The PDK used here is ASAP7 with modified .lib files: the timing, capacitance and power values were changed, while the .lef, .gds and wire RC files are unchanged. All results below are for the modified .lib, and differ from what the original PDK gives.

==> src/rtl/vga_timing_controller_if.sv <==
// Scan-out status bundle between the VGA timing sequencer and the pixel pipeline.
// The master drives the timing decode. The slave requests scan-out through enable.
interface vga_timing_controller_if #(
  parameter int COUNTER_SIZE = 11
);
  logic                    enable;
  logic                    running;
  logic                    pixel_tick;
  logic                    h_sync;
  logic                    v_sync;
  logic                    video_on;
  logic [COUNTER_SIZE-1:0] pixel_x;
  logic [COUNTER_SIZE-1:0] pixel_y;
  logic                    line_start;
  logic                    frame_start;

  modport master (
    input  enable,
    output running, pixel_tick, h_sync, v_sync, video_on,
           pixel_x, pixel_y, line_start, frame_start
  );

  modport slave (
    output enable,
    input  running, pixel_tick, h_sync, v_sync, video_on,
           pixel_x, pixel_y, line_start, frame_start
  );
endinterface

==> src/rtl/vga_timing_controller.sv <==
// Frame-level VGA timing sequencer: pixel-tick divider, h/v position counters, sync/active decode.
// Scan-out starts and stops only on whole-frame boundaries.
module vga_timing_controller #(
  parameter int H_SYNC        = 96,
  parameter int H_BACK        = 48,
  parameter int H_ACTIVE      = 640,
  parameter int H_FRONT       = 16,
  parameter int V_SYNC        = 2,
  parameter int V_BACK        = 33,
  parameter int V_ACTIVE      = 480,
  parameter int V_FRONT       = 10,
  parameter int CLK_DIV       = 2,
  parameter bit SYNC_POLARITY = 1'b1,
  parameter int COUNTER_SIZE  = 11
) (
  input  logic                   control_clock,
  input  logic                   reset,
  vga_timing_controller_if.master tim
);

  localparam int H_TOTAL = H_SYNC + H_BACK + H_ACTIVE + H_FRONT;
  localparam int V_TOTAL = V_SYNC + V_BACK + V_ACTIVE + V_FRONT;
  localparam int DIV_W   = (CLK_DIV > 1) ? $clog2(CLK_DIV) : 1;

  typedef logic [COUNTER_SIZE-1:0] cnt_t;
  typedef logic [DIV_W-1:0]        div_t;

  localparam cnt_t CNT_ONE   = cnt_t'(1);
  localparam cnt_t H_LAST    = cnt_t'(H_TOTAL - 1);
  localparam cnt_t V_LAST    = cnt_t'(V_TOTAL - 1);
  localparam cnt_t H_SYN_END = cnt_t'(H_SYNC);
  localparam cnt_t V_SYN_END = cnt_t'(V_SYNC);
  localparam cnt_t H_ACT_BEG = cnt_t'(H_SYNC + H_BACK);
  localparam cnt_t V_ACT_BEG = cnt_t'(V_SYNC + V_BACK);
  localparam cnt_t H_ACT_END = cnt_t'(H_SYNC + H_BACK + H_ACTIVE);
  localparam cnt_t V_ACT_END = cnt_t'(V_SYNC + V_BACK + V_ACTIVE);
  localparam div_t DIV_ONE   = div_t'(1);
  localparam div_t DIV_LAST  = div_t'(CLK_DIV - 1);

  typedef enum logic [1:0] {IDLE, RUN, DRAIN} state_e;

  state_e state_q, state_d;
  cnt_t   h_q, h_d, v_q, v_d;
  div_t   div_q, div_d;
  logic   running_q, running_d;
  logic   pixel_tick_q, pixel_tick_d;
  logic   h_sync_q, h_sync_d, v_sync_q, v_sync_d;
  logic   video_on_q, video_on_d;
  cnt_t   pixel_x_q, pixel_x_d, pixel_y_q, pixel_y_d;
  logic   line_start_q, line_start_d, frame_start_q, frame_start_d;
  logic   adv, frame_end, start;

  always_comb begin
    // NOTE: every signal gets a default before any branch, so no path can imply a latch.
    state_d   = state_q;
    h_d       = h_q;
    v_d       = v_q;
    div_d     = div_q;
    adv       = pixel_tick_q;
    frame_end = pixel_tick_q && (h_q == H_LAST) && (v_q == V_LAST);

    unique case (state_q)
      IDLE:    if (tim.enable) state_d = RUN;
      RUN:     if (!tim.enable) state_d = DRAIN;
      DRAIN:   if (tim.enable) state_d = RUN;
               else if (frame_end) state_d = IDLE;
      default: state_d = IDLE;
    endcase

    start     = (state_q == IDLE) && (state_d == RUN);
    running_d = (state_d != IDLE);

    // Starting from IDLE and dropping back to IDLE both reload the origin.
    if (!running_d || start) begin
      h_d   = '0;
      v_d   = '0;
      div_d = '0;
    end else begin
      div_d = (div_q == DIV_LAST) ? '0 : div_q + DIV_ONE;
      if (adv) begin
        if (h_q == H_LAST) begin
          h_d = '0;
          v_d = (v_q == V_LAST) ? '0 : v_q + CNT_ONE;
        end else begin
          h_d = h_q + CNT_ONE;
        end
      end
    end

    // Outputs decode the next counts so they land on the same edge as the counters.
    pixel_tick_d  = running_d && (div_d == DIV_LAST);
    line_start_d  = start || (running_d && adv && (h_q == H_LAST));
    frame_start_d = start || (running_d && frame_end);
    h_sync_d      = (running_d && (h_d < H_SYN_END)) ? SYNC_POLARITY : ~SYNC_POLARITY;
    v_sync_d      = (running_d && (v_d < V_SYN_END)) ? SYNC_POLARITY : ~SYNC_POLARITY;
    video_on_d    = running_d && (h_d >= H_ACT_BEG) && (h_d < H_ACT_END)
                              && (v_d >= V_ACT_BEG) && (v_d < V_ACT_END);
    pixel_x_d     = video_on_d ? (h_d - H_ACT_BEG) : '0;
    pixel_y_d     = video_on_d ? (v_d - V_ACT_BEG) : '0;
  end

  // NOTE: state uses non-blocking assignments so every register samples pre-edge values.
  always_ff @(posedge control_clock or posedge reset) begin
    if (reset) begin
      state_q       <= IDLE;
      h_q           <= '0;
      v_q           <= '0;
      div_q         <= '0;
      running_q     <= 1'b0;
      pixel_tick_q  <= 1'b0;
      h_sync_q      <= ~SYNC_POLARITY;
      v_sync_q      <= ~SYNC_POLARITY;
      video_on_q    <= 1'b0;
      pixel_x_q     <= '0;
      pixel_y_q     <= '0;
      line_start_q  <= 1'b0;
      frame_start_q <= 1'b0;
    end else begin
      state_q       <= state_d;
      h_q           <= h_d;
      v_q           <= v_d;
      div_q         <= div_d;
      running_q     <= running_d;
      pixel_tick_q  <= pixel_tick_d;
      h_sync_q      <= h_sync_d;
      v_sync_q      <= v_sync_d;
      video_on_q    <= video_on_d;
      pixel_x_q     <= pixel_x_d;
      pixel_y_q     <= pixel_y_d;
      line_start_q  <= line_start_d;
      frame_start_q <= frame_start_d;
    end
  end

  assign tim.running     = running_q;
  assign tim.pixel_tick  = pixel_tick_q;
  assign tim.h_sync      = h_sync_q;
  assign tim.v_sync      = v_sync_q;
  assign tim.video_on    = video_on_q;
  assign tim.pixel_x     = pixel_x_q;
  assign tim.pixel_y     = pixel_y_q;
  assign tim.line_start  = line_start_q;
  assign tim.frame_start = frame_start_q;

endmodule

==> src/flat_wrapper.sv <==
// flat-port wrapper written by rule: the top's interface ports become plain ports
module vga_timing_controller_flat 
#(
  parameter int H_SYNC        = 96,
  parameter int H_BACK        = 48,
  parameter int H_ACTIVE      = 640,
  parameter int H_FRONT       = 16,
  parameter int V_SYNC        = 2,
  parameter int V_BACK        = 33,
  parameter int V_ACTIVE      = 480,
  parameter int V_FRONT       = 10,
  parameter int CLK_DIV       = 2,
  parameter bit SYNC_POLARITY = 1'b1,
  parameter int COUNTER_SIZE  = 11
)
  (control_clock, reset, tim_enable, tim_running, tim_pixel_tick, tim_h_sync, tim_v_sync, tim_video_on, tim_pixel_x, tim_pixel_y, tim_line_start, tim_frame_start);
  vga_timing_controller_if #(.COUNTER_SIZE(COUNTER_SIZE)) tim_i ();
  input  logic control_clock;
  input  logic reset;
  input wire logic [$bits(tim_i.enable)-1:0] tim_enable;
  output wire logic [$bits(tim_i.running)-1:0] tim_running;
  output wire logic [$bits(tim_i.pixel_tick)-1:0] tim_pixel_tick;
  output wire logic [$bits(tim_i.h_sync)-1:0] tim_h_sync;
  output wire logic [$bits(tim_i.v_sync)-1:0] tim_v_sync;
  output wire logic [$bits(tim_i.video_on)-1:0] tim_video_on;
  output wire logic [$bits(tim_i.pixel_x)-1:0] tim_pixel_x;
  output wire logic [$bits(tim_i.pixel_y)-1:0] tim_pixel_y;
  output wire logic [$bits(tim_i.line_start)-1:0] tim_line_start;
  output wire logic [$bits(tim_i.frame_start)-1:0] tim_frame_start;
  assign tim_i.enable = tim_enable;
  assign tim_running = tim_i.running;
  assign tim_pixel_tick = tim_i.pixel_tick;
  assign tim_h_sync = tim_i.h_sync;
  assign tim_v_sync = tim_i.v_sync;
  assign tim_video_on = tim_i.video_on;
  assign tim_pixel_x = tim_i.pixel_x;
  assign tim_pixel_y = tim_i.pixel_y;
  assign tim_line_start = tim_i.line_start;
  assign tim_frame_start = tim_i.frame_start;
  vga_timing_controller #(.H_SYNC(H_SYNC), .H_BACK(H_BACK), .H_ACTIVE(H_ACTIVE), .H_FRONT(H_FRONT), .V_SYNC(V_SYNC), .V_BACK(V_BACK), .V_ACTIVE(V_ACTIVE), .V_FRONT(V_FRONT), .CLK_DIV(CLK_DIV), .SYNC_POLARITY(SYNC_POLARITY), .COUNTER_SIZE(COUNTER_SIZE)) u_core (.control_clock(control_clock), .reset(reset), .tim(tim_i));
endmodule
==> config.mk <==
export PLATFORM = asap7
export DESIGN_NAME = vga_timing_controller_flat
export DESIGN_NICKNAME = d
export VERILOG_FILES = /design/src/rtl/vga_timing_controller_if.sv /design/src/rtl/vga_timing_controller.sv /design/src/flat_wrapper.sv
export SDC_FILE = /design/constraint.sdc
export NUM_CORES = 1
export LEC_CHECK = 0
export BC_NLDM_LIB_FILES = /design/modified/asap7sc7p5t_AO_RVT_FF_nldm_211120.lib /design/modified/asap7sc7p5t_INVBUF_RVT_FF_nldm_220122.lib /design/modified/asap7sc7p5t_OA_RVT_FF_nldm_211120.lib /design/modified/asap7sc7p5t_SIMPLE_RVT_FF_nldm_211120.lib /design/modified/asap7sc7p5t_SEQ_RVT_FF_nldm_220123.lib
export BUFFER_PORTS_ARGS = -buffer_cell BUFx2_ASAP7_75t_R
export CORE_ASPECT_RATIO = 0.5
export CORE_MARGIN = 1
export CORE_UTILIZATION = 35
export CORNER = BC
export CTS_BUF_LIST = BUFx8_ASAP7_75t_R
export DETAILED_ROUTE_END_ITERATION = 16
export SLEW_MARGIN = 30
export SYNTH_ARGS = -nofsm -noshare
export SYNTH_HDL_FRONTEND = slang
export SYNTH_SLANG_ARGS = --single-unit
==> constraint.sdc <==
# times in ps, capacitances in fF
create_clock -name control_clock -period 500 [get_ports control_clock]
set_clock_uncertainty 20 [all_clocks]
set_input_delay 50 -clock control_clock [delete_from_list [all_inputs] [get_ports control_clock]]
set_output_delay 50 -clock control_clock [all_outputs]
set_load 1 [all_outputs]
==> asap7_excerpts/config.mk <==
# Excerpt of asap7/config.mk
# A value set with ?= is a default, which the design's own settings replace.
export DONT_USE_CELLS          = *x1p*_ASAP7* *xp*_ASAP7*
export DONT_USE_CELLS          += SDF* ICG*
export MIN_ROUTING_LAYER       ?= M2
export MIN_CLK_ROUTING_LAYER   ?= M4
export MAX_ROUTING_LAYER       ?= M7
==> asap7_excerpts/tech.lef <==
# Excerpt of asap7/lef/asap7_tech_1x_201209.lef
LAYER M1
  TYPE ROUTING ;
  DIRECTION VERTICAL ;
  PITCH 0.036 ;
  WIDTH 0.018 ;
END M1
LAYER M2
  TYPE ROUTING ;
  DIRECTION HORIZONTAL ;
  WIDTH 0.018 ;
  PITCH 0.045 0.036 ;
END M2
LAYER M3
  TYPE ROUTING ;
  DIRECTION VERTICAL ;
  PITCH 0.036 ;
  WIDTH 0.018 ;
END M3
LAYER M4
  TYPE ROUTING ;
  DIRECTION HORIZONTAL ;
  PITCH 0.048 ;
  WIDTH 0.024 ;
END M4
LAYER M5
  TYPE ROUTING ;
  DIRECTION VERTICAL ;
  PITCH 0.048 ;
  WIDTH 0.024 ;
END M5
LAYER M6
  TYPE ROUTING ;
  DIRECTION HORIZONTAL ;
  PITCH 0.064 ;
  WIDTH 0.032 ;
END M6
LAYER M7
  TYPE ROUTING ;
  DIRECTION VERTICAL ;
  PITCH 0.064 ;
  WIDTH 0.032 ;
  TYPE ROUTING ;
  DIRECTION VERTICAL ;
END M7
# Excerpt of asap7/lef/asap7sc7p5t_28_R_1x_220121a.lef
SITE asap7sc7p5t
  CLASS CORE ;
  SIZE 0.054 BY 0.270 ;
END asap7sc7p5t
==> asap7_excerpts/setRC.tcl <==
# Excerpt of asap7/setRC.tcl
# Resistance in kohm and capacitance in fF, per um of wire. Final timing uses extracted values instead.
set_layer_rc -layer M2 -resistance 4.62311E-02 -capacitance 1.84542E-01
set_layer_rc -layer M3 -resistance 3.63251E-02 -capacitance 1.53955E-01
set_layer_rc -layer M4 -resistance 2.03083E-02 -capacitance 1.89434E-01
set_layer_rc -layer M5 -resistance 1.93005E-02 -capacitance 1.71593E-01
set_layer_rc -layer M6 -resistance 1.18619E-02 -capacitance 1.76146E-01
set_layer_rc -layer M7 -resistance 1.25311E-02 -capacitance 1.47030E-01
set_wire_rc -signal -resistance 3.23151E-02 -capacitance 1.73323E-01
set_wire_rc -clock -resistance 5.13971E-02 -capacitance 1.44549E-01
==> asap7_excerpts/modified/cells.lib <==
/* modified .lib: these are not the original PDK's values */
/* Excerpt of the modified library that the flow read. Cells: for some kinds of gate, the type with
   the most total area after synthesis of the first run. It also covers part of the worst setup path
   after synthesis of the first run. Delay tables are given for some arcs of that path, cut to the
   rows and columns near its slews and loads. Of an arc's conditions, only those that set its delay
   on the path are kept. Further tables are examples, with their first few index points only. All
   files have the units and conditions of the first. Other cells, attributes and tables are omitted.
   */
/* /design/modified/asap7sc7p5t_AO_RVT_FF_nldm_211120.lib (modified) */
library (asap7sc7p5t_AO_RVT_FF_nldm_211120) {
  delay_model : table_lookup;
  capacitive_load_unit (1,ff);
  leakage_power_unit : "1pW";
  time_unit : "1ps";
  voltage_unit : "1V";
  input_threshold_pct_fall : 50;
  input_threshold_pct_rise : 50;
  nom_voltage : 0.77;
  output_threshold_pct_fall : 50;
  output_threshold_pct_rise : 50;
  slew_lower_threshold_pct_fall : 10;
  slew_lower_threshold_pct_rise : 10;
  slew_upper_threshold_pct_fall : 90;
  slew_upper_threshold_pct_rise : 90;
  lu_table_template (delay_template_7x7_x1) {
    variable_1 : input_net_transition;
    variable_2 : total_output_net_capacitance;
  }
  cell (AO21x1_ASAP7_75t_R) {
    area : 0.08748;
    leakage_power () {
      value : 34.4463;
    }
    pin (Y) {
      direction : output;
      function : "(A1 * A2) + (B)";
    }
    pin (A1) {
      direction : input;
      capacitance : 0.675809;
      rise_capacitance : 0.675809;
      fall_capacitance : 0.666641;
    }
    pin (A2) {
      direction : input;
      capacitance : 0.691249;
      rise_capacitance : 0.691249;
      fall_capacitance : 0.691061;
    }
    pin (B) {
      direction : input;
      capacitance : 0.691565;
      rise_capacitance : 0.683232;
      fall_capacitance : 0.691565;
    }
  }
  cell (AO31x2_ASAP7_75t_R) {
    area : 0.23328;
    pin (Y) {
      direction : output;
      function : "(A1 * A2 * A3) + (B)";
      timing () {
        related_pin : "A3";
        timing_sense : positive_unate;
        timing_type : combinational;
        cell_rise (delay_template_7x7_x1) {
          index_1 ("10, 20, 40");
          index_2 ("1.44, 2.88");
          values ( \
            "14.4533, 16.6713", \
            "15.4979, 17.7258", \
            "17.063, 19.3286" \
          );
        }
      }
    }
    pin (A1) {
      direction : input;
      capacitance : 1.3479;
      rise_capacitance : 1.33006;
      fall_capacitance : 1.3479;
    }
    pin (A2) {
      direction : input;
      capacitance : 1.26186;
      rise_capacitance : 1.26186;
      fall_capacitance : 1.26007;
    }
    pin (A3) {
      direction : input;
      capacitance : 1.25088;
      rise_capacitance : 1.25088;
      fall_capacitance : 1.24917;
    }
    pin (B) {
      direction : input;
      capacitance : 1.08561;
      rise_capacitance : 1.08561;
      fall_capacitance : 1.08487;
    }
  }
}
/* /design/modified/asap7sc7p5t_INVBUF_RVT_FF_nldm_220122.lib (modified) */
library (asap7sc7p5t_INVBUF_RVT_FF_nldm_211120) {
  lu_table_template (delay_template_7x7_x1) {
    variable_1 : input_net_transition;
    variable_2 : total_output_net_capacitance;
  }
  power_lut_template (power_template_7x7_x1) {
    variable_1 : input_transition_time;
    variable_2 : total_output_net_capacitance;
  }
  cell (BUFx2_ASAP7_75t_R) {
    area : 0.0729;
    leakage_power () {
      value : 32.1821;
    }
    pin (Y) {
      direction : output;
      function : "A";
    }
    pin (A) {
      direction : input;
      capacitance : 0.421241;
      rise_capacitance : 0.421241;
      fall_capacitance : 0.420995;
    }
  }
  cell (BUFx6f_ASAP7_75t_R) {
    area : 0.1458;
    pin (Y) {
      direction : output;
      function : "A";
      timing () {
        related_pin : "A";
        timing_sense : positive_unate;
        timing_type : combinational;
        cell_rise (delay_template_7x7_x1) {
          index_1 ("5, 10, 20");
          index_2 ("2.88, 5.76, 11.52");
          values ( \
            "8.4965, 9.78751, 12.02", \
            "9.69395, 10.9784, 13.1915", \
            "11.6207, 12.9201, 15.1428" \
          );
        }
      }
    }
    pin (A) {
      direction : input;
      capacitance : 0.973207;
      rise_capacitance : 0.973207;
      fall_capacitance : 0.970623;
    }
  }
  cell (INVx1_ASAP7_75t_R) {
    area : 0.04374;
    leakage_power () {
      value : 16.3081;
    }
    pin (Y) {
      direction : output;
      function : "!A";
      timing () {
        related_pin : "A";
        timing_sense : negative_unate;
        timing_type : combinational;
        cell_rise (delay_template_7x7_x1) {
          index_1 ("5, 10");
          index_2 ("0.72, 1.44, 2.88");
          values ( \
            "5.5599, 7.67398, 11.8137", \
            "7.14212, 9.4742, 13.5953" \
          );
        }
      }
      internal_power () {
        related_pin : "A";
        rise_power (power_template_7x7_x1) {
          index_1 ("5, 10");
          index_2 ("0.72, 1.44, 2.88");
          values ( \
            "0.188898, 0.194547, 0.199183", \
            "0.181876, 0.185276, 0.188718" \
          );
        }
      }
    }
    pin (A) {
      direction : input;
      capacitance : 0.683716;
      rise_capacitance : 0.683678;
      fall_capacitance : 0.683716;
    }
  }
}
/* /design/modified/asap7sc7p5t_OA_RVT_FF_nldm_211120.lib (modified) */
library (asap7sc7p5t_OA_RVT_FF_nldm_211120) {
  lu_table_template (delay_template_7x7_x1) {
    variable_1 : input_net_transition;
    variable_2 : total_output_net_capacitance;
  }
  cell (OA21x2_ASAP7_75t_R) {
    area : 0.10206;
    leakage_power () {
      value : 49.7251;
    }
    pin (Y) {
      direction : output;
      function : "(A1 * B) + (A2 * B)";
    }
    pin (A1) {
      direction : input;
      capacitance : 0.581256;
      rise_capacitance : 0.573513;
      fall_capacitance : 0.581256;
    }
    pin (A2) {
      direction : input;
      capacitance : 0.609581;
      rise_capacitance : 0.609581;
      fall_capacitance : 0.609516;
    }
    pin (B) {
      direction : input;
      capacitance : 0.598142;
      rise_capacitance : 0.598142;
      fall_capacitance : 0.591497;
    }
  }
  cell (OA31x2_ASAP7_75t_R) {
    area : 0.2187;
    pin (Y) {
      direction : output;
      function : "(A1 * B1) + (A2 * B1) + (A3 * B1)";
      timing () {
        related_pin : "B1";
        timing_sense : positive_unate;
        timing_type : combinational;
        when : "(A1 * !A2 * !A3)";
        cell_rise (delay_template_7x7_x1) {
          index_1 ("5, 10");
          index_2 ("1.44, 2.88");
          values ( \
            "16.9386, 19.1787", \
            "17.7511, 19.9779" \
          );
        }
      }
    }
    pin (A1) {
      direction : input;
      capacitance : 0.918247;
      rise_capacitance : 0.901207;
      fall_capacitance : 0.918247;
    }
    pin (A2) {
      direction : input;
      capacitance : 0.922296;
      rise_capacitance : 0.907339;
      fall_capacitance : 0.922296;
    }
    pin (A3) {
      direction : input;
      capacitance : 1.08917;
      rise_capacitance : 1.08917;
      fall_capacitance : 1.08767;
    }
    pin (B1) {
      direction : input;
      capacitance : 0.522794;
      rise_capacitance : 0.522794;
      fall_capacitance : 0.515722;
    }
  }
}
/* /design/modified/asap7sc7p5t_SIMPLE_RVT_FF_nldm_211120.lib (modified) */
library (asap7sc7p5t_SIMPLE_RVT_FF_nldm_250407) {
  lu_table_template (delay_template_7x7) {
    variable_1 : input_net_transition;
    variable_2 : total_output_net_capacitance;
  }
  power_lut_template (power_template_7x7) {
    variable_1 : input_transition_time;
    variable_2 : total_output_net_capacitance;
  }
  cell (AND3x1_ASAP7_75t_R) {
    area : 0.08748;
    cell_leakage_power : 37.3997;
    leakage_power () {
      value : 37.3997;
    }
    pin (Y) {
      direction : output;
      function : "(A * B * C)";
      internal_power () {
        related_pin : "C";
        rise_power (power_template_7x7) {
          index_1 ("5, 10, 20");
          index_2 ("0.72, 1.44");
          values ( \
            "0.488869, 0.502145", \
            "0.474453, 0.487586", \
            "0.461079, 0.46967" \
          );
        }
      }
    }
    pin (A) {
      direction : input;
      capacitance : 0.620656;
      rise_capacitance : 0.619801;
      fall_capacitance : 0.620656;
    }
    pin (B) {
      direction : input;
      capacitance : 0.581825;
      rise_capacitance : 0.581825;
      fall_capacitance : 0.571212;
    }
    pin (C) {
      direction : input;
      capacitance : 0.613146;
      rise_capacitance : 0.613146;
      fall_capacitance : 0.601804;
    }
  }
  cell (AND4x2_ASAP7_75t_R) {
    area : 0.11664;
    pin (Y) {
      direction : output;
      function : "(A * B * C * D)";
      timing () {
        related_pin : "A";
        timing_sense : positive_unate;
        timing_type : combinational;
        cell_rise (delay_template_7x7) {
          index_1 ("5, 10, 20");
          index_2 ("1.44, 2.88");
          values ( \
            "24.7959, 28.203", \
            "26.0191, 29.4224", \
            "28.7615, 32.1583" \
          );
        }
      }
    }
    pin (A) {
      direction : input;
      capacitance : 0.624006;
      rise_capacitance : 0.62298;
      fall_capacitance : 0.624006;
    }
    pin (B) {
      direction : input;
      capacitance : 0.58296;
      rise_capacitance : 0.58296;
      fall_capacitance : 0.57258;
    }
    pin (C) {
      direction : input;
      capacitance : 0.580799;
      rise_capacitance : 0.580799;
      fall_capacitance : 0.570083;
    }
    pin (D) {
      direction : input;
      capacitance : 0.597643;
      rise_capacitance : 0.597643;
      fall_capacitance : 0.586027;
    }
  }
  cell (NAND2x1_ASAP7_75t_R) {
    area : 0.08748;
    cell_leakage_power : 27.7487;
    leakage_power () {
      value : 27.7487;
    }
    pin (Y) {
      direction : output;
      function : "(!A) + (!B)";
      timing () {
        related_pin : "A";
        timing_sense : negative_unate;
        timing_type : combinational;
        cell_rise (delay_template_7x7) {
          index_1 ("5, 10, 20");
          index_2 ("0.72, 1.44, 2.88");
          values ( \
            "6.51415, 8.19605, 11.4654", \
            "7.89094, 9.58289, 12.8745", \
            "10.3272, 12.3404, 15.7618" \
          );
        }
      }
    }
    pin (A) {
      direction : input;
      capacitance : 0.884764;
      rise_capacitance : 0.884764;
      fall_capacitance : 0.857154;
    }
    pin (B) {
      direction : input;
      capacitance : 0.886051;
      rise_capacitance : 0.884731;
      fall_capacitance : 0.886051;
    }
  }
  cell (NOR2x1_ASAP7_75t_R) {
    area : 0.08748;
    cell_leakage_power : 33.4872;
    leakage_power () {
      value : 33.4872;
    }
    pin (Y) {
      direction : output;
      function : "(!A * !B)";
      timing () {
        related_pin : "A";
        timing_sense : negative_unate;
        timing_type : combinational;
        cell_rise (delay_template_7x7) {
          index_1 ("5, 10");
          index_2 ("0.72, 1.44, 2.88");
          values ( \
            "5.56019, 7.10824, 10.136", \
            "6.55892, 8.15638, 11.1993" \
          );
        }
      }
    }
    pin (A) {
      direction : input;
      capacitance : 1.02407;
      rise_capacitance : 0.989585;
      fall_capacitance : 1.02407;
    }
    pin (B) {
      direction : input;
      capacitance : 1.03794;
      rise_capacitance : 1.03794;
      fall_capacitance : 1.0361;
    }
  }
  cell (OR2x2_ASAP7_75t_R) {
    area : 0.08748;
    pin (Y) {
      direction : output;
      function : "(A) + (B)";
      timing () {
        related_pin : "B";
        timing_sense : positive_unate;
        timing_type : combinational;
        cell_rise (delay_template_7x7) {
          index_1 ("10, 20");
          index_2 ("1.44, 2.88");
          values ( \
            "12.6361, 14.6064", \
            "14.9682, 16.9362" \
          );
        }
      }
    }
    pin (A) {
      direction : input;
      capacitance : 0.597084;
      rise_capacitance : 0.583971;
      fall_capacitance : 0.597084;
    }
    pin (B) {
      direction : input;
      capacitance : 0.594924;
      rise_capacitance : 0.594924;
      fall_capacitance : 0.59433;
    }
  }
  cell (OR3x1_ASAP7_75t_R) {
    area : 0.08748;
    cell_leakage_power : 28.3946;
    leakage_power () {
      value : 28.3946;
    }
    pin (Y) {
      direction : output;
      function : "(A) + (B) + (C)";
    }
    pin (A) {
      direction : input;
      capacitance : 0.679843;
      rise_capacitance : 0.679843;
      fall_capacitance : 0.678566;
    }
    pin (B) {
      direction : input;
      capacitance : 0.637714;
      rise_capacitance : 0.625518;
      fall_capacitance : 0.637714;
    }
    pin (C) {
      direction : input;
      capacitance : 0.672119;
      rise_capacitance : 0.65849;
      fall_capacitance : 0.672119;
    }
  }
  cell (TIEHIx1_ASAP7_75t_R) {
    area : 0.04374;
    cell_leakage_power : 0.423775;
    leakage_power () {
      value : 0.423775;
    }
    pin (H) {
      direction : output;
      function : "1";
    }
  }
  cell (XNOR2x2_ASAP7_75t_R) {
    area : 0.16038;
    cell_leakage_power : 81.8135;
    leakage_power () {
      value : 81.8135;
    }
    pin (Y) {
      direction : output;
      function : "(A * B) + (!A * !B)";
      timing () {
        related_pin : "A";
        timing_sense : non_unate;
        timing_type : combinational;
        cell_rise (delay_template_7x7) {
          index_1 ("5, 10, 20");
          index_2 ("1.44, 2.88");
          values ( \
            "13.2706, 14.7217", \
            "14.01, 15.4646", \
            "15.3043, 16.757" \
          );
        }
      }
    }
    pin (A) {
      direction : input;
      capacitance : 1.01731;
      rise_capacitance : 1.01128;
      fall_capacitance : 1.01731;
    }
    pin (B) {
      direction : input;
      capacitance : 0.95348;
      rise_capacitance : 0.95348;
      fall_capacitance : 0.863124;
    }
  }
}
/* /design/modified/asap7sc7p5t_SEQ_RVT_FF_nldm_220123.lib (modified) */
library (asap7sc7p5t_SEQ_RVT_FF_nldm_220123) {
  lu_table_template (delay_template_7x7) {
    variable_1 : input_net_transition;
    variable_2 : total_output_net_capacitance;
  }
  power_lut_template (passive_power_template_7x1) {
    variable_1 : input_transition_time;
  }
  cell (DFFASRHQNx1_ASAP7_75t_R) {
    area : 0.37908;
    leakage_power () {
      value : 127.75;
    }
    pin (QN) {
      direction : output;
      function : "IQN";
      timing () {
        related_pin : "CLK";
        timing_sense : non_unate;
        timing_type : rising_edge;
        cell_rise (delay_template_7x7) {
          index_1 ("5, 10, 20");
          index_2 ("0.72, 1.44, 2.88");
          values ( \
            "25.1219, 27.5235, 31.4877", \
            "26.1521, 28.5607, 32.5267", \
            "27.9934, 30.4023, 34.3679" \
          );
        }
      }
    }
    pin (CLK) {
      direction : input;
      capacitance : 0.412585;
      rise_capacitance : 0.412585;
      fall_capacitance : 0.412426;
      internal_power () {
        when : "(!D * !RESETN * !SETN * !QN)";
        rise_power (passive_power_template_7x1) {
          index_1 ("5, 10, 20");
          values ( \
            "0.47499, 0.468117, 0.46146" \
          );
        }
      }
    }
    pin (D) {
      direction : input;
      capacitance : 0.511212;
      rise_capacitance : 0.511212;
      fall_capacitance : 0.508819;
    }
    pin (RESETN) {
      direction : input;
      capacitance : 0.658385;
      rise_capacitance : 0.658385;
      fall_capacitance : 0.656248;
    }
    pin (SETN) {
      direction : input;
      capacitance : 0.954857;
      rise_capacitance : 0.95293;
      fall_capacitance : 0.954857;
    }
    ff (IQN,IQNN) {
      clear : "!SETN";
      clocked_on : "CLK";
      next_state : "!D";
      preset : "!RESETN";
    }
  }
}
The following results are with the modified .lib, not the original.
# Word-level counts from Yosys, hierarchy flattened
# Index checks and enable logic that the tools add are counted.
# classes
n_addsub	5
magnitude_cmp	6
eq_ne	5
muxes	18
reduce_logical	19
# op_table
cell	n
$mux 11	9
$add 11x1->11 const B	2
$eq 11x10->1 const B	2
$lt 11x10->1 const B	2
$logic_and 1x1->1	13
$ge 11x6->1 const B	1
$ge 11x8->1 const B	1
$lt 11x2->1 const B	1
$lt 11x7->1 const B	1
$sub 11x6->11 const B	1
$sub 11x8->11 const B	1
$mux 2	4
$pmux 2 s3	1
$eq 2x1->1 const B	2
$mux 1	4
$logic_or 1x1->1	3
$eq 2x2->1 const B	1
$logic_not 2->1	1
$reduce_bool 2->1	1
$add 1x1->1 const B	1
$logic_not 1->1	1
# word_totals
ff_bits	54
wordCells	66

# Logic depth before layout (Yosys ltp)
# Gate-level depths: netlist of the first run.
# logic_depth
word_depth	16
mapped_depth	13

# Least setup slack after synthesis of the first run
# OpenSTA, ideal clock, no wires.
# synth_timing
kind	register to register
startpoint	register u_core.v_q[6]
endpoint	register u_core.pixel_y_q[6] (netlist: u_core.tim.pixel_y[6])
setup_ps	10.1
arrival_ps	230.7
required_time_ps	469.9
setup_slack_ps	239.1
stages_incl_launch_ff	12
path_buffers	3
synth_period_minus_slack_ps	260.9
path_cell_list	DFFASRHQNx1 BUFx6f AND4x1 AND4x1 AND5x2 OR2x2 BUFx6f AO21x2 AO31x2 OA31x2 BUFx6f AND4x2
# synth_between
elab_chain_cells	15
word_cells_on_any_way	26
# synth_rtl
item	line	source
from (decl)	vga_timing_controller.sv:43	cnt_t h_q, h_d, v_q, v_d;
from (signal assigned)	vga_timing_controller.sv:121	v_q <= v_d;
$eq 11x10->1	vga_timing_controller.sv:60, vga_timing_controller.sv:83	
$logic_and 1x1->1	vga_timing_controller.sv:60	frame_end = pixel_tick_q && (h_q == H_LAST) && (v_q == V_LAST);
$mux 2	vga_timing_controller.sv:66	else if (frame_end) state_d = IDLE;
$mux 2	vga_timing_controller.sv:65	DRAIN: if (tim.enable) state_d = RUN;
$pmux 2 s3	vga_timing_controller.sv:62	unique case (state_q)
$eq 2x1->1 or $reduce_bool 2->1 (tied branches)	vga_timing_controller.sv:70, vga_timing_controller.sv:71	
$logic_and 1x1->1 or $logic_not 1->1 (tied branches)	vga_timing_controller.sv:70, vga_timing_controller.sv:74	
$logic_or 1x1->1	vga_timing_controller.sv:74	if (!running_d || start) begin
$mux 11	vga_timing_controller.sv:74	
$ge 11x8->1	vga_timing_controller.sv:96	video_on_d = running_d && (h_d >= H_ACT_BEG) && (h_d < H_ACT_END)
$logic_and 1x1->1 (2 in series)	vga_timing_controller.sv:96	
$logic_and 1x1->1 (2 in series)	vga_timing_controller.sv:97	&& (v_d >= V_ACT_BEG) && (v_d < V_ACT_END);
$mux 11 *	vga_timing_controller.sv:99	pixel_y_d = video_on_d ? (v_d - V_ACT_BEG) : '0;
via u_core.pixel_y_d[6]	vga_timing_controller.sv:49	cnt_t pixel_x_q, pixel_x_d, pixel_y_q, pixel_y_d;
to (signal assigned)	vga_timing_controller.sv:129	pixel_y_q <= pixel_y_d;
to (decl)	vga_timing_controller.sv:49	
# Mark *: on every way through the listed nets, which the timed path passes. The rest lies on a longest branch.

# Use of the excerpt's cells after synthesis of the first run
# synth_cell_usage
cell_type	n	total_area_um2
DFFASRHQNx1	50	18.954
AND3x1	25	2.187
INVx1	47	2.056
XNOR2x2	10	1.604
NAND2x1	16	1.400
BUFx2	19	1.385
NOR2x1	15	1.312
OR3x1	13	1.137
BUFx6f	6	0.875
OR2x2	10	0.875
AO21x1	9	0.787
OA21x2	7	0.714
AO31x2	3	0.700
OA31x2	2	0.437
AND4x2	1	0.117
TIEHIx1	1	0.044
other types (25)	83	9.433
total	317	44.017

# Cell delays on the worst setup path before layout of the first run
# OpenSTA, ideal clock, no wires.
# synth_launch
kind	register to register
launch_clk_at_ps	0.0
# synth_path_arcs
cell_type	pins	edges	in_slew_ps	fanout	output_load_fF	cell_delay_ps
DFFASRHQNx1	CLK to QN	rise to rise	0.0	1	0.97	24.9
BUFx6f	A to Y	rise to rise	10.3	6	4.52	10.5
AND4x1	D to Y	rise to rise	6.0	2	1.69	26.4
AND4x1	D to Y	rise to rise	16.9	3	2.65	31.0
AND5x2	D to Y	rise to rise	22.6	2	2.69	35.1
OR2x2	B to Y	rise to rise	17.0	1	0.97	13.6
BUFx6f	A to Y	rise to rise	5.6	9	6.51	10.2
AO21x2	B to Y	rise to rise	7.5	4	3.43	13.6
AO31x2	A3 to Y	rise to rise	12.6	1	0.52	13.3
OA31x2	B1 to Y	rise to rise	6.3	2	1.95	17.9
BUFx6f	A to Y	rise to rise	9.0	10	6.16	10.9
AND4x2	A to Y	rise to rise	7.2	1	0.51	23.1
# synth_path_end
arrival_ps	230.7
required_time_ps	469.9
setup_slack_ps	239.1

The following results are with the modified .lib, not the original.
==> results of run 1 <==
-- cell families (layout without fill, tap and decap cells) --
logic type,count (synthesis),after routing,share of synthesized area (%)
AOI/OAI and AO/OA,40,40,11.4
xor gates and xnor gates,18,18,6.56
buffers and inverters,80,91,11.1
DFF,50,50,43.1
other,2,53,0.199
and+or+nand+nor,127,127,27.7
-- cells in the mapped netlist, types with 2 or more instances --
library cell and number:
AOI21x1_ASAP7_75t_R 4, OAI21x1_ASAP7_75t_R 3, NAND3x1_ASAP7_75t_R 3, AND5x1_ASAP7_75t_R 3, OA31x2_ASAP7_75t_R 2, AOI22x1_ASAP7_75t_R 2
DFFASRHQNx1_ASAP7_75t_R 50, AO21x1_ASAP7_75t_R 9, XNOR2x2_ASAP7_75t_R 10, OR2x2_ASAP7_75t_R 10, OR4x1_ASAP7_75t_R 9, NOR2x1_ASAP7_75t_R 15
NAND2x1_ASAP7_75t_R 16, XOR2x2_ASAP7_75t_R 8, AND2x2_ASAP7_75t_R 17, OA211x2_ASAP7_75t_R 4, OR5x1_ASAP7_75t_R 3, OA21x2_ASAP7_75t_R 7
OR3x1_ASAP7_75t_R 13, BUFx2_ASAP7_75t_R 19, AND4x1_ASAP7_75t_R 7, AO31x2_ASAP7_75t_R 3, INVx1_ASAP7_75t_R 47, AOI211x1_ASAP7_75t_R 2
AND3x1_ASAP7_75t_R 25, AO32x1_ASAP7_75t_R 2, BUFx6f_ASAP7_75t_R 6, INVx2_ASAP7_75t_R 5
-- power by group through the flow --
stage	combinational, uW	clock, uW	sequential [uW]
floorplan	34.7	0	136
global placement	32.1	0	140
detailed placement	32.2	0	140
CTS	32.2	108	137
global route	34.1	112	137
finish	31.9	105	137
-- state kept, by name, summed over array words and instances (netlist names) --
register / flops
u_core.tim.pixel_x: 10
u_core.v_q: 11
u_core.tim.running: 1
u_core.tim.frame_start: 1
u_core.state_q: 2
u_core.h_q: 11
u_core.tim.pixel_y: 9
u_core.div_q: 1
u_core.tim.h_sync: 1
u_core.tim.line_start: 1
u_core.tim.video_on: 1
u_core.tim.v_sync: 1
-- metal layers --
layer / GRT usage, % / vias to the layer above
M4: 1.73 / 21
M6: 0 / 0
M1: - / 1093
M3: 9.68 / 125
M5: 1.08 / 0
M2: 14.3 / 1622
M7: 0 / -
-- worst min path at each step --
stage	end	slack (ps)
after global placement	u_core.h_q[2]$_DFF_PP0_	20
after detailed placement	u_core.h_q[2]$_DFF_PP0_	20
after global routing	u_core.state_q[1]$_DFF_PP0_	14
after floorplan	u_core.h_q[3]$_DFF_PP0_	18
final	u_core.state_q[1]$_DFF_PP0_	14
after CTS	u_core.state_q[1]$_DFF_PP0_	13
-- layout make-up --
type	instances	area [sq um]
flip-flops and latches	50	19.0
clock inverters	2	0.160
inverters	53	2.42
repair buffers	30	2.22
fillers	628	75.0
multi-input cells	185	20.1
well taps	58	1.69
clock buffers	6	1.05
tie cells	53	2.32
-- per-stage QoR --
step | hold WS (ps) | std cells | setup WS [ps] | power (uW) | instance area (sq um)
floorplan | 18.0 | 368 | 239 | 171 | 46.2
global placement | 20.2 | 429 | 216 | 172 | 47.7
detailed placement | 20.2 | 429 | 213 | 172 | 47.7
CTS | 13.5 | 437 | 211 | 277 | 48.9
global route | 13.7 | 437 | 202 | 284 | 48.9
finish | 13.9 | 437 | 208 | 274 | 48.9
-- cells in the final DEF (no fill, tap or decap), drive strengths merged --
| master | synthesis | layout |
|---|---|---|
| TIEHI | 1 | 50 |
| AO21 | 10 | 10 |
| OR2 | 10 | 10 |
| AOI22 | 2 | 2 |
| XNOR2 | 10 | 10 |
| OA211 | 4 | 4 |
| AND3 | 25 | 25 |
| XOR2 | 8 | 8 |
| AO22 | 1 | 1 |
| NAND2 | 17 | 17 |
| NOR3 | 1 | 1 |
| OR3 | 14 | 14 |
| OA21 | 7 | 7 |
| AND5 | 4 | 4 |
| OR5 | 3 | 3 |
| DFFASRHQN | 50 | 50 |
| INV | 53 | 55 |
| BUF | 27 | 36 |
| NAND3 | 3 | 3 |
| OA31 | 2 | 2 |
| AOI211 | 2 | 2 |
| OR4 | 9 | 9 |
| AO31 | 3 | 3 |
| AO32 | 2 | 2 |
| AND2 | 17 | 17 |
| AOI21 | 4 | 4 |
| NOR2 | 16 | 16 |
| OAI21 | 3 | 3 |
| AND4 | 8 | 8 |
| TIELO | 1 | 3 |
==> flow_results.xml, run 1 <==
<?xml version="1.0" encoding="UTF-8"?>
<metrics>
  <group name="synthesis">
    <metric name="postSynthAreaPerCell" unit="sq um">0.139</metric>
    <metric name="post_synth_cell_types" unit="">41</metric>
    <metric name="synth-async-reset-ratio" unit="%">100</metric>
    <metric name="synth.largest_area_cell" unit="">DFFASRHQNx1_ASAP7_75t_R</metric>
    <metric name="synth_area" unit="sq um">44.0</metric>
    <metric name="seq_area_frac_synth" unit="%">43.1</metric>
    <metric name="ys.warnings.count" unit="">1</metric>
    <metric name="ys_dominant_reg_cell" unit="">DFFASRHQNx1_ASAP7_75t_R</metric>
    <metric name="synth.ff_latch_count" unit="">50</metric>
    <metric name="yosys.area.top_type_share" unit="%">43.1</metric>
    <metric name="netlist_top_cells_area" unit="">DFFASRHQNx1_ASAP7_75t_R (43%), AND3x1_ASAP7_75t_R (5.0%), INVx1_ASAP7_75t_R (4.7%)</metric>
    <metric name="postSynthCellCount" unit="">317</metric>
  </group>
  <group name="worst_setup_path">
    <metric name="worst_r2r_path_depth" unit="">8</metric>
    <metric name="cp_top_family" unit="">simple AND/OR/NAND/NOR gates</metric>
    <metric name="crit_arrival" unit="ps">289</metric>
    <metric name="path_depth" unit="">8</metric>
    <metric name="startpoint_types" unit="">register</metric>
    <metric name="critPathMaxStageDelay" unit="ps">42</metric>
    <metric name="setup.worst_path.class" unit="">register to register</metric>
    <metric name="critical_path_peak_fanout" unit="">20</metric>
    <metric name="critical_path.reg2reg.startpoint" unit="">u_core.div_q$_DFF_PP0_</metric>
    <metric name="regToRegEndpoint" unit="">u_core.tim.pixel_y[6]$_DFF_PP0_</metric>
    <metric name="worstPathRequired" unit="ps">497</metric>
    <metric name="worst_setup_path_startpoint" unit="">u_core.div_q$_DFF_PP0_</metric>
    <metric name="crit_path_end" unit="">u_core.tim.pixel_y[6]$_DFF_PP0_</metric>
    <metric name="critical_path.slowest_cell" unit="">OR5x1_ASAP7_75t_R</metric>
    <metric name="worstPathCellList" unit="">OR5x1 &gt; NOR2x1 &gt; AND2x2 &gt; AND5x1 &gt; OR3x1 &gt; AO31x2 &gt; OA31x2 &gt; AND4x2</metric>
    <metric name="reg2reg_setup_slack" unit="ps">208</metric>
    <metric name="end_kind" unit="">register</metric>
    <metric name="crit_buf_inv" unit="">0</metric>
  </group>
  <group name="global_route">
    <metric name="grt_start_max_net_pins" unit="">51</metric>
    <metric name="grt_pass1_vias" unit="">2477</metric>
    <metric name="first_pass_grt_wire_length" unit="mm">1.26</metric>
    <metric name="grt_usage" unit="%">5.47</metric>
    <metric name="global_route.overflow_total" unit="">0</metric>
  </group>
  <group name="run_status">
    <metric name="run_status" unit="">finished clean</metric>
  </group>
  <group name="pwr">
    <metric name="p_int" unit="uW">208</metric>
    <metric name="share_comb_of_total_power" unit="%">11.6</metric>
    <metric name="max-vdd-ir-drop" unit="V">0.00235</metric>
    <metric name="power.switching" unit="uW">66.2</metric>
    <metric name="pwr_density_cell" unit="nW/um^2">5610</metric>
    <metric name="p_seq_share" unit="%">50.0</metric>
    <metric name="power.share.switching" unit="%">24.1</metric>
    <metric name="clock_power_share" unit="%">38.4</metric>
    <metric name="static-leakage-power" unit="uW">0.0126</metric>
  </group>
  <group name="timing">
    <metric name="slew_headroom" unit="%">73.2</metric>
    <metric name="min_period" unit="ps">292</metric>
    <metric name="max_freq" unit="GHz">3.43</metric>
    <metric name="timing_max_transition_violations_final" unit="">0</metric>
    <metric name="timing.final.hold_violations" unit="">0</metric>
    <metric name="pin_slew_with_the_least_headroom_to_its_limit" unit="ps">85.8</metric>
    <metric name="rsz0062_at_grt" unit="">false</metric>
    <metric name="setup_total_negative_slack" unit="ps">0</metric>
    <metric name="final_critical_path_share_of_the_clock_period" unit="%">58.3</metric>
    <metric name="final_report_setup_violation_count" unit="">0</metric>
  </group>
  <group name="die">
    <metric name="floorplan.die_area" unit="sq um">177</metric>
    <metric name="chip_width" unit="um">17.9</metric>
    <metric name="io-pin-count" unit="">32</metric>
    <metric name="die-height" unit="um">9.93</metric>
    <metric name="core.rowCount" unit="">29</metric>
    <metric name="core_area" unit="sq um">124</metric>
    <metric name="initial_utilization" unit="%">35.5</metric>
  </group>
  <group name="cells_and_area">
    <metric name="finish.net_count" unit="">381</metric>
    <metric name="drive_gt1_share" unit="%">29.3</metric>
    <metric name="finalCoreUtilization" unit="%">39.5</metric>
    <metric name="insertedDiodeCount" unit="">0</metric>
    <metric name="area_growth" unit="%">11.1</metric>
  </group>
  <group name="detailed_routing">
    <metric name="drt_pre_antenna_iters" unit="">3</metric>
    <metric name="top_layer" unit="">M5</metric>
    <metric name="vias_per_cell" unit="">6.55</metric>
    <metric name="drc_errors" unit="">0</metric>
    <metric name="final_antenna_net_count" unit="">0</metric>
    <metric name="route.final.wire_length" unit="um">780</metric>
    <metric name="post_drt_wl_per_cell" unit="um">1.78</metric>
    <metric name="wl_m3" unit="um">338</metric>
    <metric name="drt_iter0_drc" unit="">72</metric>
    <metric name="vias" unit="">2861</metric>
    <metric name="m2_length" unit="um">359</metric>
    <metric name="dr_wl_m4" unit="um">66</metric>
  </group>
  <group name="cts">
    <metric name="numClockSinks" unit="">50</metric>
    <metric name="clock_tree.htree_level_count" unit="">2</metric>
    <metric name="ctsHoldBuffers" unit="">0</metric>
    <metric name="tritoncts" unit="">done</metric>
    <metric name="post_cts.repair.setup_buffers" unit="">0</metric>
    <metric name="clockRootBuffer" unit="">BUFx8_ASAP7_75t_R</metric>
    <metric name="ctsLongestPathBuffers" unit="">2</metric>
    <metric name="clkTransAtPathRegs" unit="ps">10</metric>
    <metric name="worstSkewPairLatency" unit="ps">27</metric>
    <metric name="ctsResizeCount" unit="">0</metric>
    <metric name="cts_inserted_buffers" unit="">5</metric>
  </group>
  <group name="job">
    <metric name="count_of_max_cap_constraint_violations" unit="">0</metric>
  </group>
  <group name="min_path">
    <metric name="hold_path_startpoint" unit="">tim_enable</metric>
    <metric name="worst_hold_path_type" unit="">primary input to register</metric>
    <metric name="hold-path-cell-count" unit="">2</metric>
  </group>
  <group name="place">
    <metric name="routability_driven_placement_congestion_ratio" unit="">0.539</metric>
    <metric name="buffer_ports.inserted" unit="">28</metric>
    <metric name="hpwlAfterDp" unit="um">587</metric>
  </group>
</metrics>
Note: power is estimated with default switching activity, not from simulation.
==> run 2: changes to the inputs <==
Settings changed: ABC_AREA set to 1.
Clock period 500 ps to 250 ps, I/O delays scaled along.
The following results are with the modified .lib, not the original.
==> flow_results.xml, run 2 <==
<?xml version="1.0" encoding="UTF-8"?>
<metrics>
  <group name="run_status">
    <metric name="run_status" unit="">finished clean</metric>
  </group>
  <group name="timing">
    <metric name="setup_slack" unit="ps">8.26</metric>
    <metric name="min_period" unit="ps">242</metric>
    <metric name="timing.final.hold_violations" unit="">0</metric>
    <metric name="slew_headroom" unit="%">76.8</metric>
    <metric name="max_freq" unit="GHz">4.14</metric>
    <metric name="pin_slew_with_the_least_headroom_to_its_limit" unit="ps">74.1</metric>
    <metric name="timing_max_transition_violations_final" unit="">0</metric>
    <metric name="final_critical_path_share_of_the_clock_period" unit="%">96.7</metric>
    <metric name="final_report_setup_violation_count" unit="">0</metric>
  </group>
  <group name="synthesis">
    <metric name="netlist_top_cells_count" unit="">INVx1_ASAP7_75t_R (65), DFFASRHQNx1_ASAP7_75t_R (50), NAND2x1_ASAP7_75t_R (49)</metric>
    <metric name="netlist_top_cells_area" unit="">DFFASRHQNx1_ASAP7_75t_R (40%), NAND2x1_ASAP7_75t_R (8.9%), NOR2x2_ASAP7_75t_R (7.3%)</metric>
    <metric name="ys.warnings.count" unit="">1</metric>
    <metric name="seq_area_frac_synth" unit="%">39.5</metric>
    <metric name="ys_dominant_reg_cell" unit="">DFFASRHQNx1_ASAP7_75t_R</metric>
    <metric name="synth_area" unit="sq um">48.0</metric>
    <metric name="post_synth_cell_types" unit="">30</metric>
    <metric name="yosys.area.top_type_share" unit="%">39.5</metric>
    <metric name="synth.most_common_cell" unit="">INVx1_ASAP7_75t_R</metric>
    <metric name="synth.ff_latch_count" unit="">50</metric>
    <metric name="synth.largest_area_cell" unit="">DFFASRHQNx1_ASAP7_75t_R</metric>
    <metric name="postSynthCellCount" unit="">347</metric>
    <metric name="postSynthAreaPerCell" unit="sq um">0.138</metric>
    <metric name="synth-async-reset-ratio" unit="%">100</metric>
  </group>
  <group name="cts">
    <metric name="numClockSinks" unit="">50</metric>
    <metric name="clkTransAtPathRegs" unit="ps">9</metric>
    <metric name="tritoncts" unit="">done</metric>
    <metric name="cts_inserted_buffers" unit="">5</metric>
    <metric name="clockRootBuffer" unit="">BUFx8_ASAP7_75t_R</metric>
    <metric name="worstSkewPairLatency" unit="ps">27</metric>
    <metric name="clock_tree.htree_level_count" unit="">2</metric>
    <metric name="ctsLongestPathBuffers" unit="">2</metric>
  </group>
  <group name="pwr">
    <metric name="static-leakage-power" unit="uW">0.0149</metric>
    <metric name="pwr_density_cell" unit="nW/um^2">9230</metric>
    <metric name="max-vdd-ir-drop" unit="V">0.00227</metric>
  </group>
  <group name="place">
    <metric name="placed_area" unit="sq um">54.2</metric>
    <metric name="pre_cts_ws" unit="ps">6.23</metric>
    <metric name="post-place-cells" unit="">491</metric>
    <metric name="hpwlAfterDp" unit="um">619</metric>
    <metric name="buffer_ports.inserted" unit="">28</metric>
    <metric name="routability_driven_placement_congestion_ratio" unit="">0.548</metric>
  </group>
  <group name="cells_and_area">
    <metric name="layout.cells.most_common" unit="">INVx1_ASAP7_75t_R</metric>
    <metric name="filler_cell_count" unit="">728</metric>
    <metric name="most-common-layout-cells" unit="">INVx1_ASAP7_75t_R (67), DFFASRHQNx1_ASAP7_75t_R (50), TIEHIx1_ASAP7_75t_R (50)</metric>
    <metric name="fin_area" unit="sq um">56.1</metric>
    <metric name="finish.net_count" unit="">450</metric>
    <metric name="number_of_non_filler_instances_in_the_completed_layout" unit="">507</metric>
    <metric name="area_growth" unit="%">17.0</metric>
    <metric name="insertedDiodeCount" unit="">0</metric>
    <metric name="drive_gt1_share" unit="%">32.0</metric>
  </group>
  <group name="die">
    <metric name="die-height" unit="um">10.3</metric>
    <metric name="core_area" unit="sq um">134</metric>
    <metric name="core.rowCount" unit="">30</metric>
    <metric name="floorplan.die_area" unit="sq um">191</metric>
    <metric name="initial_utilization" unit="%">35.8</metric>
    <metric name="io-pin-count" unit="">32</metric>
    <metric name="chip_width" unit="um">18.6</metric>
  </group>
  <group name="detailed_routing">
    <metric name="post_drt_wl_per_cell" unit="um">1.59</metric>
    <metric name="vias" unit="">2870</metric>
    <metric name="drt_pre_antenna_iters" unit="">2</metric>
    <metric name="route.final.wire_length" unit="um">805</metric>
    <metric name="drt_iter0_drc" unit="">61</metric>
    <metric name="vias_per_cell" unit="">5.66</metric>
    <metric name="final_antenna_net_count" unit="">0</metric>
    <metric name="drc_errors" unit="">0</metric>
  </group>
  <group name="min_path">
    <metric name="hold-path-cell-count" unit="">4</metric>
    <metric name="hold_path_startpoint" unit="">tim_enable</metric>
    <metric name="worst_hold_path_type" unit="">primary input to register</metric>
  </group>
  <group name="worst_setup_path">
    <metric name="setup.worst_path.class" unit="">register to register</metric>
    <metric name="crit_arrival" unit="ps">246</metric>
    <metric name="startpoint_types" unit="">register</metric>
    <metric name="critical_path.reg2reg.startpoint" unit="">u_core.h_q[0]$_DFF_PP0_</metric>
    <metric name="end_kind" unit="">register</metric>
    <metric name="critical_path_peak_fanout" unit="">10</metric>
    <metric name="worst_r2r_path_depth" unit="">15</metric>
    <metric name="worstPathRequired" unit="ps">254</metric>
    <metric name="worst_setup_path_startpoint" unit="">u_core.h_q[0]$_DFF_PP0_</metric>
  </group>
  <group name="global_route">
    <metric name="grt_pass1_vias" unit="">2709</metric>
    <metric name="grt_usage" unit="%">5.26</metric>
    <metric name="first_pass_grt_wire_length" unit="mm">1.29</metric>
    <metric name="global_route.overflow_total" unit="">0</metric>
    <metric name="grt_start_max_net_pins" unit="">51</metric>
  </group>
  <group name="job">
    <metric name="count_of_max_cap_constraint_violations" unit="">0</metric>
  </group>
</metrics>
-- run 2: cell count changes in the layout (fill, tap and decap cells not counted), sizes merged, moves of 11 or more --
cell	delta
NOR2	+44
NAND2	+38
BUF	+29
AND3	-20
INV	+17
XOR2	+13
OR3	-12
AND2	-11
-- run 2: worst paths after layout --
check,end,slack [ps]
min in group asynchronous,u_core.tim.pixel_y[8]$_DFF_PP0_,6
setup reg to reg,u_core.tim.pixel_y[6]$_DFF_PP0_,8
hold reg to reg,u_core.state_q[0]$_DFF_PP0_,16
max in group asynchronous,u_core.v_q[0]$_DFF_PP0_,189
setup / recovery,u_core.tim.pixel_y[6]$_DFF_PP0_,8
hold / removal,u_core.state_q[1]$_DFF_PP0_,6
-- run 2: repair_timing --
| action | in CTS | in global routing |
|---|---|---|
| endpoints found under the hold margin | 2 | 0 |
| setup endpoints to repair | 0 | 13 |
| hold buffers | 1 | 0 |
| setup buffers | 0 | 8 |
| resized for setup | 0 | 3 |
-- run 2: where the power goes --
part / internal [uW] / switching, uW
Clock: 101 / 83.5
Sequential: 262 / 4.64
Combinational: 25.2 / 42.1
-- run 2: routing by layer --
layer	global-route usage [%]	wire length [um]
M7	0	0
M6	0	0
M5	1.29	18
M4	1.46	43
M3	10.4	401
M2	12.5	341
-- run 2: cell type report --
class / instances / area (sq um) / share of cell area [%]
multi-input combinational: 207 / 23.9 / 42.5
sequential: 50 / 19.0 / 33.8
timing repair buffer: 60 / 5.12 / 9.12
inverter: 70 / 3.15 / 5.61
tie: 53 / 2.32 / 4.13
tap: 60 / 1.75 / 3.12
clock buffer: 5 / 0.875 / 1.56
clock inverter: 2 / 0.0875 / 0.156
-- run 2: cell families after synthesis --
group                  Yosys count  share of synthesized area [%]
buffers and inverters           88                           10.8
flip-flops                      50                           39.5
AO/OA/AOI/OAI                   30                           6.90
other                            2                          0.182
AND/OR/NAND/NOR                155                           35.2
XOR/XNOR                        22                           7.35
-- run 2: critical path, cell delays in order, from the launching register on --
cell	delay, ps
DFFASRHQNx1_ASAP7_75t_R	31
NOR2x2_ASAP7_75t_R	11
NAND2x1_ASAP7_75t_R	14
NOR2x1_ASAP7_75t_R	12
NAND2x2_ASAP7_75t_R	10
BUFx3_ASAP7_75t_R	13
OR2x2_ASAP7_75t_R	15
XOR2x2_ASAP7_75t_R	17
INVx1_ASAP7_75t_R	7
AOI21x1_ASAP7_75t_R	13
NOR2x1_ASAP7_75t_R	8
NAND2x1_ASAP7_75t_R	11
OAI21x1_ASAP7_75t_R	10
NAND3x2_ASAP7_75t_R	14
BUFx10_ASAP7_75t_R	16
NOR2x2_ASAP7_75t_R	7
-- run 2: stage by stage --
stage	util, %	setup TNS (ps)	total power (uW)	hold WS, ps
after CTS	41.3	0	520	4.93
after floorplan	-	0	322	13.4
after global placement	40.5	0	336	15.5
after global routing	41.9	-0.224	534	6.10
final	41.9	0	518	5.66
after detailed placement	40.5	0	336	15.9
==> run 3: changes to the inputs <==
Settings changed: CORE_MARGIN 1 to 0.75.
The following results are with the modified .lib, not the original.
==> flow_results.xml, run 3 (synthesized netlist as in run 2, its figures left out) <==
<?xml version="1.0" encoding="UTF-8"?>
<metrics>
  <group name="pwr">
    <metric name="share_comb_of_total_power" unit="%">12.6</metric>
    <metric name="p_int" unit="uW">386</metric>
    <metric name="power.share.switching" unit="%">25.1</metric>
    <metric name="clock_power_share" unit="%">35.6</metric>
    <metric name="static-leakage-power" unit="uW">0.0152</metric>
    <metric name="pwr_density_cell" unit="nW/um^2">9100</metric>
    <metric name="power.switching" unit="uW">129</metric>
    <metric name="p_seq_share" unit="%">51.8</metric>
    <metric name="total_power" unit="uW">516</metric>
    <metric name="max-vdd-ir-drop" unit="V">0.00271</metric>
  </group>
  <group name="die">
    <metric name="chip_width" unit="um">18.1</metric>
    <metric name="core_area" unit="sq um">134</metric>
    <metric name="initial_utilization" unit="%">35.8</metric>
    <metric name="io-pin-count" unit="">32</metric>
    <metric name="floorplan.die_area" unit="sq um">177</metric>
    <metric name="core.rowCount" unit="">30</metric>
    <metric name="die-height" unit="um">9.78</metric>
  </group>
  <group name="global_route">
    <metric name="grt_pass1_vias" unit="">2757</metric>
    <metric name="grt_start_max_net_pins" unit="">51</metric>
    <metric name="grt_usage" unit="%">5.75</metric>
    <metric name="first_pass_grt_wire_length" unit="mm">1.29</metric>
    <metric name="global_route.overflow_total" unit="">0</metric>
  </group>
  <group name="timing">
    <metric name="final_critical_path_share_of_the_clock_period" unit="%">96.4</metric>
    <metric name="rsz0062_at_grt" unit="">false</metric>
    <metric name="setup_total_negative_slack" unit="ps">0</metric>
    <metric name="pin_slew_with_the_least_headroom_to_its_limit" unit="ps">73.3</metric>
    <metric name="timing.final.hold_violations" unit="">0</metric>
    <metric name="slew_headroom" unit="%">77.1</metric>
    <metric name="final_report_setup_violation_count" unit="">0</metric>
    <metric name="min_period" unit="ps">241</metric>
    <metric name="timing_max_transition_violations_final" unit="">0</metric>
    <metric name="setup_slack" unit="ps">8.93</metric>
    <metric name="max_freq" unit="GHz">4.15</metric>
  </group>
  <group name="cells_and_area">
    <metric name="finish.net_count" unit="">457</metric>
    <metric name="most-common-layout-cells" unit="">INVx1_ASAP7_75t_R (66), DFFASRHQNx1_ASAP7_75t_R (50), TIEHIx1_ASAP7_75t_R (50)</metric>
    <metric name="drive_gt1_share" unit="%">33.3</metric>
    <metric name="insertedDiodeCount" unit="">0</metric>
    <metric name="filler_cell_count" unit="">702</metric>
    <metric name="area_growth" unit="%">18.1</metric>
    <metric name="layout.cells.most_common" unit="">INVx1_ASAP7_75t_R</metric>
    <metric name="finalCoreUtilization" unit="%">42.4</metric>
  </group>
  <group name="cts">
    <metric name="clkTransAtPathRegs" unit="ps">10</metric>
    <metric name="ctsLongestPathBuffers" unit="">2</metric>
    <metric name="cts_inserted_buffers" unit="">5</metric>
    <metric name="worstSkewPairLatency" unit="ps">27</metric>
    <metric name="clock_tree.htree_level_count" unit="">2</metric>
    <metric name="tritoncts" unit="">done</metric>
    <metric name="clockRootBuffer" unit="">BUFx8_ASAP7_75t_R</metric>
    <metric name="numClockSinks" unit="">50</metric>
  </group>
  <group name="worst_setup_path">
    <metric name="cp_top_family" unit="">simple AND/OR/NAND/NOR gates</metric>
    <metric name="crit_buf_inv" unit="">2</metric>
    <metric name="worstPathRequired" unit="ps">254</metric>
    <metric name="setup.worst_path.class" unit="">register to register</metric>
    <metric name="critPathMaxStageDelay" unit="ps">35</metric>
    <metric name="critical_path.reg2reg.startpoint" unit="">u_core.h_q[9]$_DFF_PP0_</metric>
    <metric name="worstPathCellList" unit="">NOR3x1 &gt; NAND2x2 &gt; NOR2x2 &gt; NAND2x2 &gt; OAI21x1 &gt; AOI21x1 &gt; BUFx3 &gt; NAND2x1 &gt; NAND2x1 &gt; OAI21x1 &gt; NAND3x2 &gt; BUFx6f &gt; NOR2x2</metric>
    <metric name="critical_path.slowest_cell" unit="">DFFASRHQNx1_ASAP7_75t_R</metric>
    <metric name="worst_setup_path_startpoint" unit="">u_core.h_q[9]$_DFF_PP0_</metric>
    <metric name="end_kind" unit="">register</metric>
    <metric name="crit_arrival" unit="ps">245</metric>
    <metric name="startpoint_types" unit="">register</metric>
    <metric name="critical_path_peak_fanout" unit="">8</metric>
  </group>
  <group name="detailed_routing">
    <metric name="vias_per_cell" unit="">5.67</metric>
    <metric name="post_drt_wl_per_cell" unit="um">1.52</metric>
    <metric name="drt_iter0_drc" unit="">87</metric>
    <metric name="drc_errors" unit="">0</metric>
    <metric name="route.final.wire_length" unit="um">781</metric>
    <metric name="final_antenna_net_count" unit="">0</metric>
    <metric name="vias" unit="">2914</metric>
    <metric name="drt_pre_antenna_iters" unit="">2</metric>
  </group>
  <group name="place">
    <metric name="pre_cts_ws" unit="ps">7.85</metric>
    <metric name="buffer_ports.inserted" unit="">28</metric>
    <metric name="routability_driven_placement_congestion_ratio" unit="">0.565</metric>
    <metric name="hpwlAfterDp" unit="um">617</metric>
  </group>
  <group name="job">
    <metric name="count_of_max_cap_constraint_violations" unit="">0</metric>
  </group>
  <group name="run_status">
    <metric name="run_status" unit="">finished clean</metric>
  </group>
  <group name="min_path">
    <metric name="worst_hold_path_type" unit="">primary input to asynchronous set/reset pin</metric>
  </group>
</metrics>
[run 3: cell count changes in the layout (fill, tap and decap cells not counted)]
| cell | delta |
|---|---|
| INVx1_ASAP7_75t_R | -1 |
| BUFx3_ASAP7_75t_R | +7 |
| INVx2_ASAP7_75t_R | +1 |
| BUFx10_ASAP7_75t_R | -1 |
| BUFx6f_ASAP7_75t_R | +1 |
[run 3: final timing paths]
kind	end	depth (start not counted)	slack (ps)
min reg2reg	u_core.state_q[1]$_DFF_PP0_	1	16
min in group control_clock	u_core.state_q[1]$_DFF_PP0_	4	5
max	u_core.tim.pixel_y[6]$_DFF_PP0_	13	9
min	u_core.div_q$_DFF_PP0_	3	5
max reg2reg	u_core.tim.pixel_y[6]$_DFF_PP0_	13	9
max in group asynchronous	u_core.state_q[1]$_DFF_PP0_	3	189
[run 3: worst register-to-register path, stage delays in order, from the launching register on]
cell and delay [ps]:
DFFASRHQNx1_ASAP7_75t_R 35, NOR3x1_ASAP7_75t_R 19, NAND2x2_ASAP7_75t_R 12, NOR2x2_ASAP7_75t_R 11, NAND2x2_ASAP7_75t_R 13, OAI21x1_ASAP7_75t_R 9
AOI21x1_ASAP7_75t_R 10, BUFx3_ASAP7_75t_R 16, NAND2x1_ASAP7_75t_R 19, NAND2x1_ASAP7_75t_R 17, OAI21x1_ASAP7_75t_R 11, NAND3x2_ASAP7_75t_R 14
BUFx6f_ASAP7_75t_R 13, NOR2x2_ASAP7_75t_R 18
[run 3: power by group through the flow]
| stage | sequential [uW] | clock [uW] | combinational (uW) |
|---|---|---|---|
| finish | 267 | 184 | 65.0 |
| global route | 267 | 198 | 69.0 |
| CTS | 267 | 189 | 64.0 |
| detailed placement | 272 | 0 | 63.6 |
| global placement | 272 | 0 | 63.4 |
| floorplan | 270 | 0 | 51.9 |
[run 3: area by class of cell]
type                    count  area (sq um)  share of cell area (%)
well taps                  60          1.75                    3.09
repair buffers             67          5.67                    10.0
tie cells                  53          2.32                    4.09
clock inverters             2        0.0875                   0.154
multi-input cells         207          23.9                    42.1
flip-flops and latches     50          19.0                    33.4
inverters                  70          3.16                    5.58
clock buffers               5         0.875                    1.54
[run 3: per-layer routing]
metal	wire (um)	vias up	global-route usage (%)
M3	372	96	11.1
M7	0	-	0
M4	41	25	1.56
M6	0	0	0
M2	351	1618	14.1
M1	-	1175	-
M5	15	0	1.33
[run 3: metrics by stage]
step                      instances  hold WS, ps  area (sq um)
after floorplan                 398         13.4          50.2
after global routing            514         4.50          56.7
final                           514         5.30          56.7
after global placement          497         15.4          54.7
after CTS                       505         4.83          55.8
after detailed placement        497         15.9          54.7
[run 3: timing repair]
| action | 4_1_cts | 5_1_grt |
|---|---|---|
| hold buffers | 1 | 0 |
| endpoints found under the hold margin | 2 | 0 |
| setup buffers | 0 | 9 |
| resized for setup | 0 | 3 |
| setup endpoints to repair | 0 | 16 |
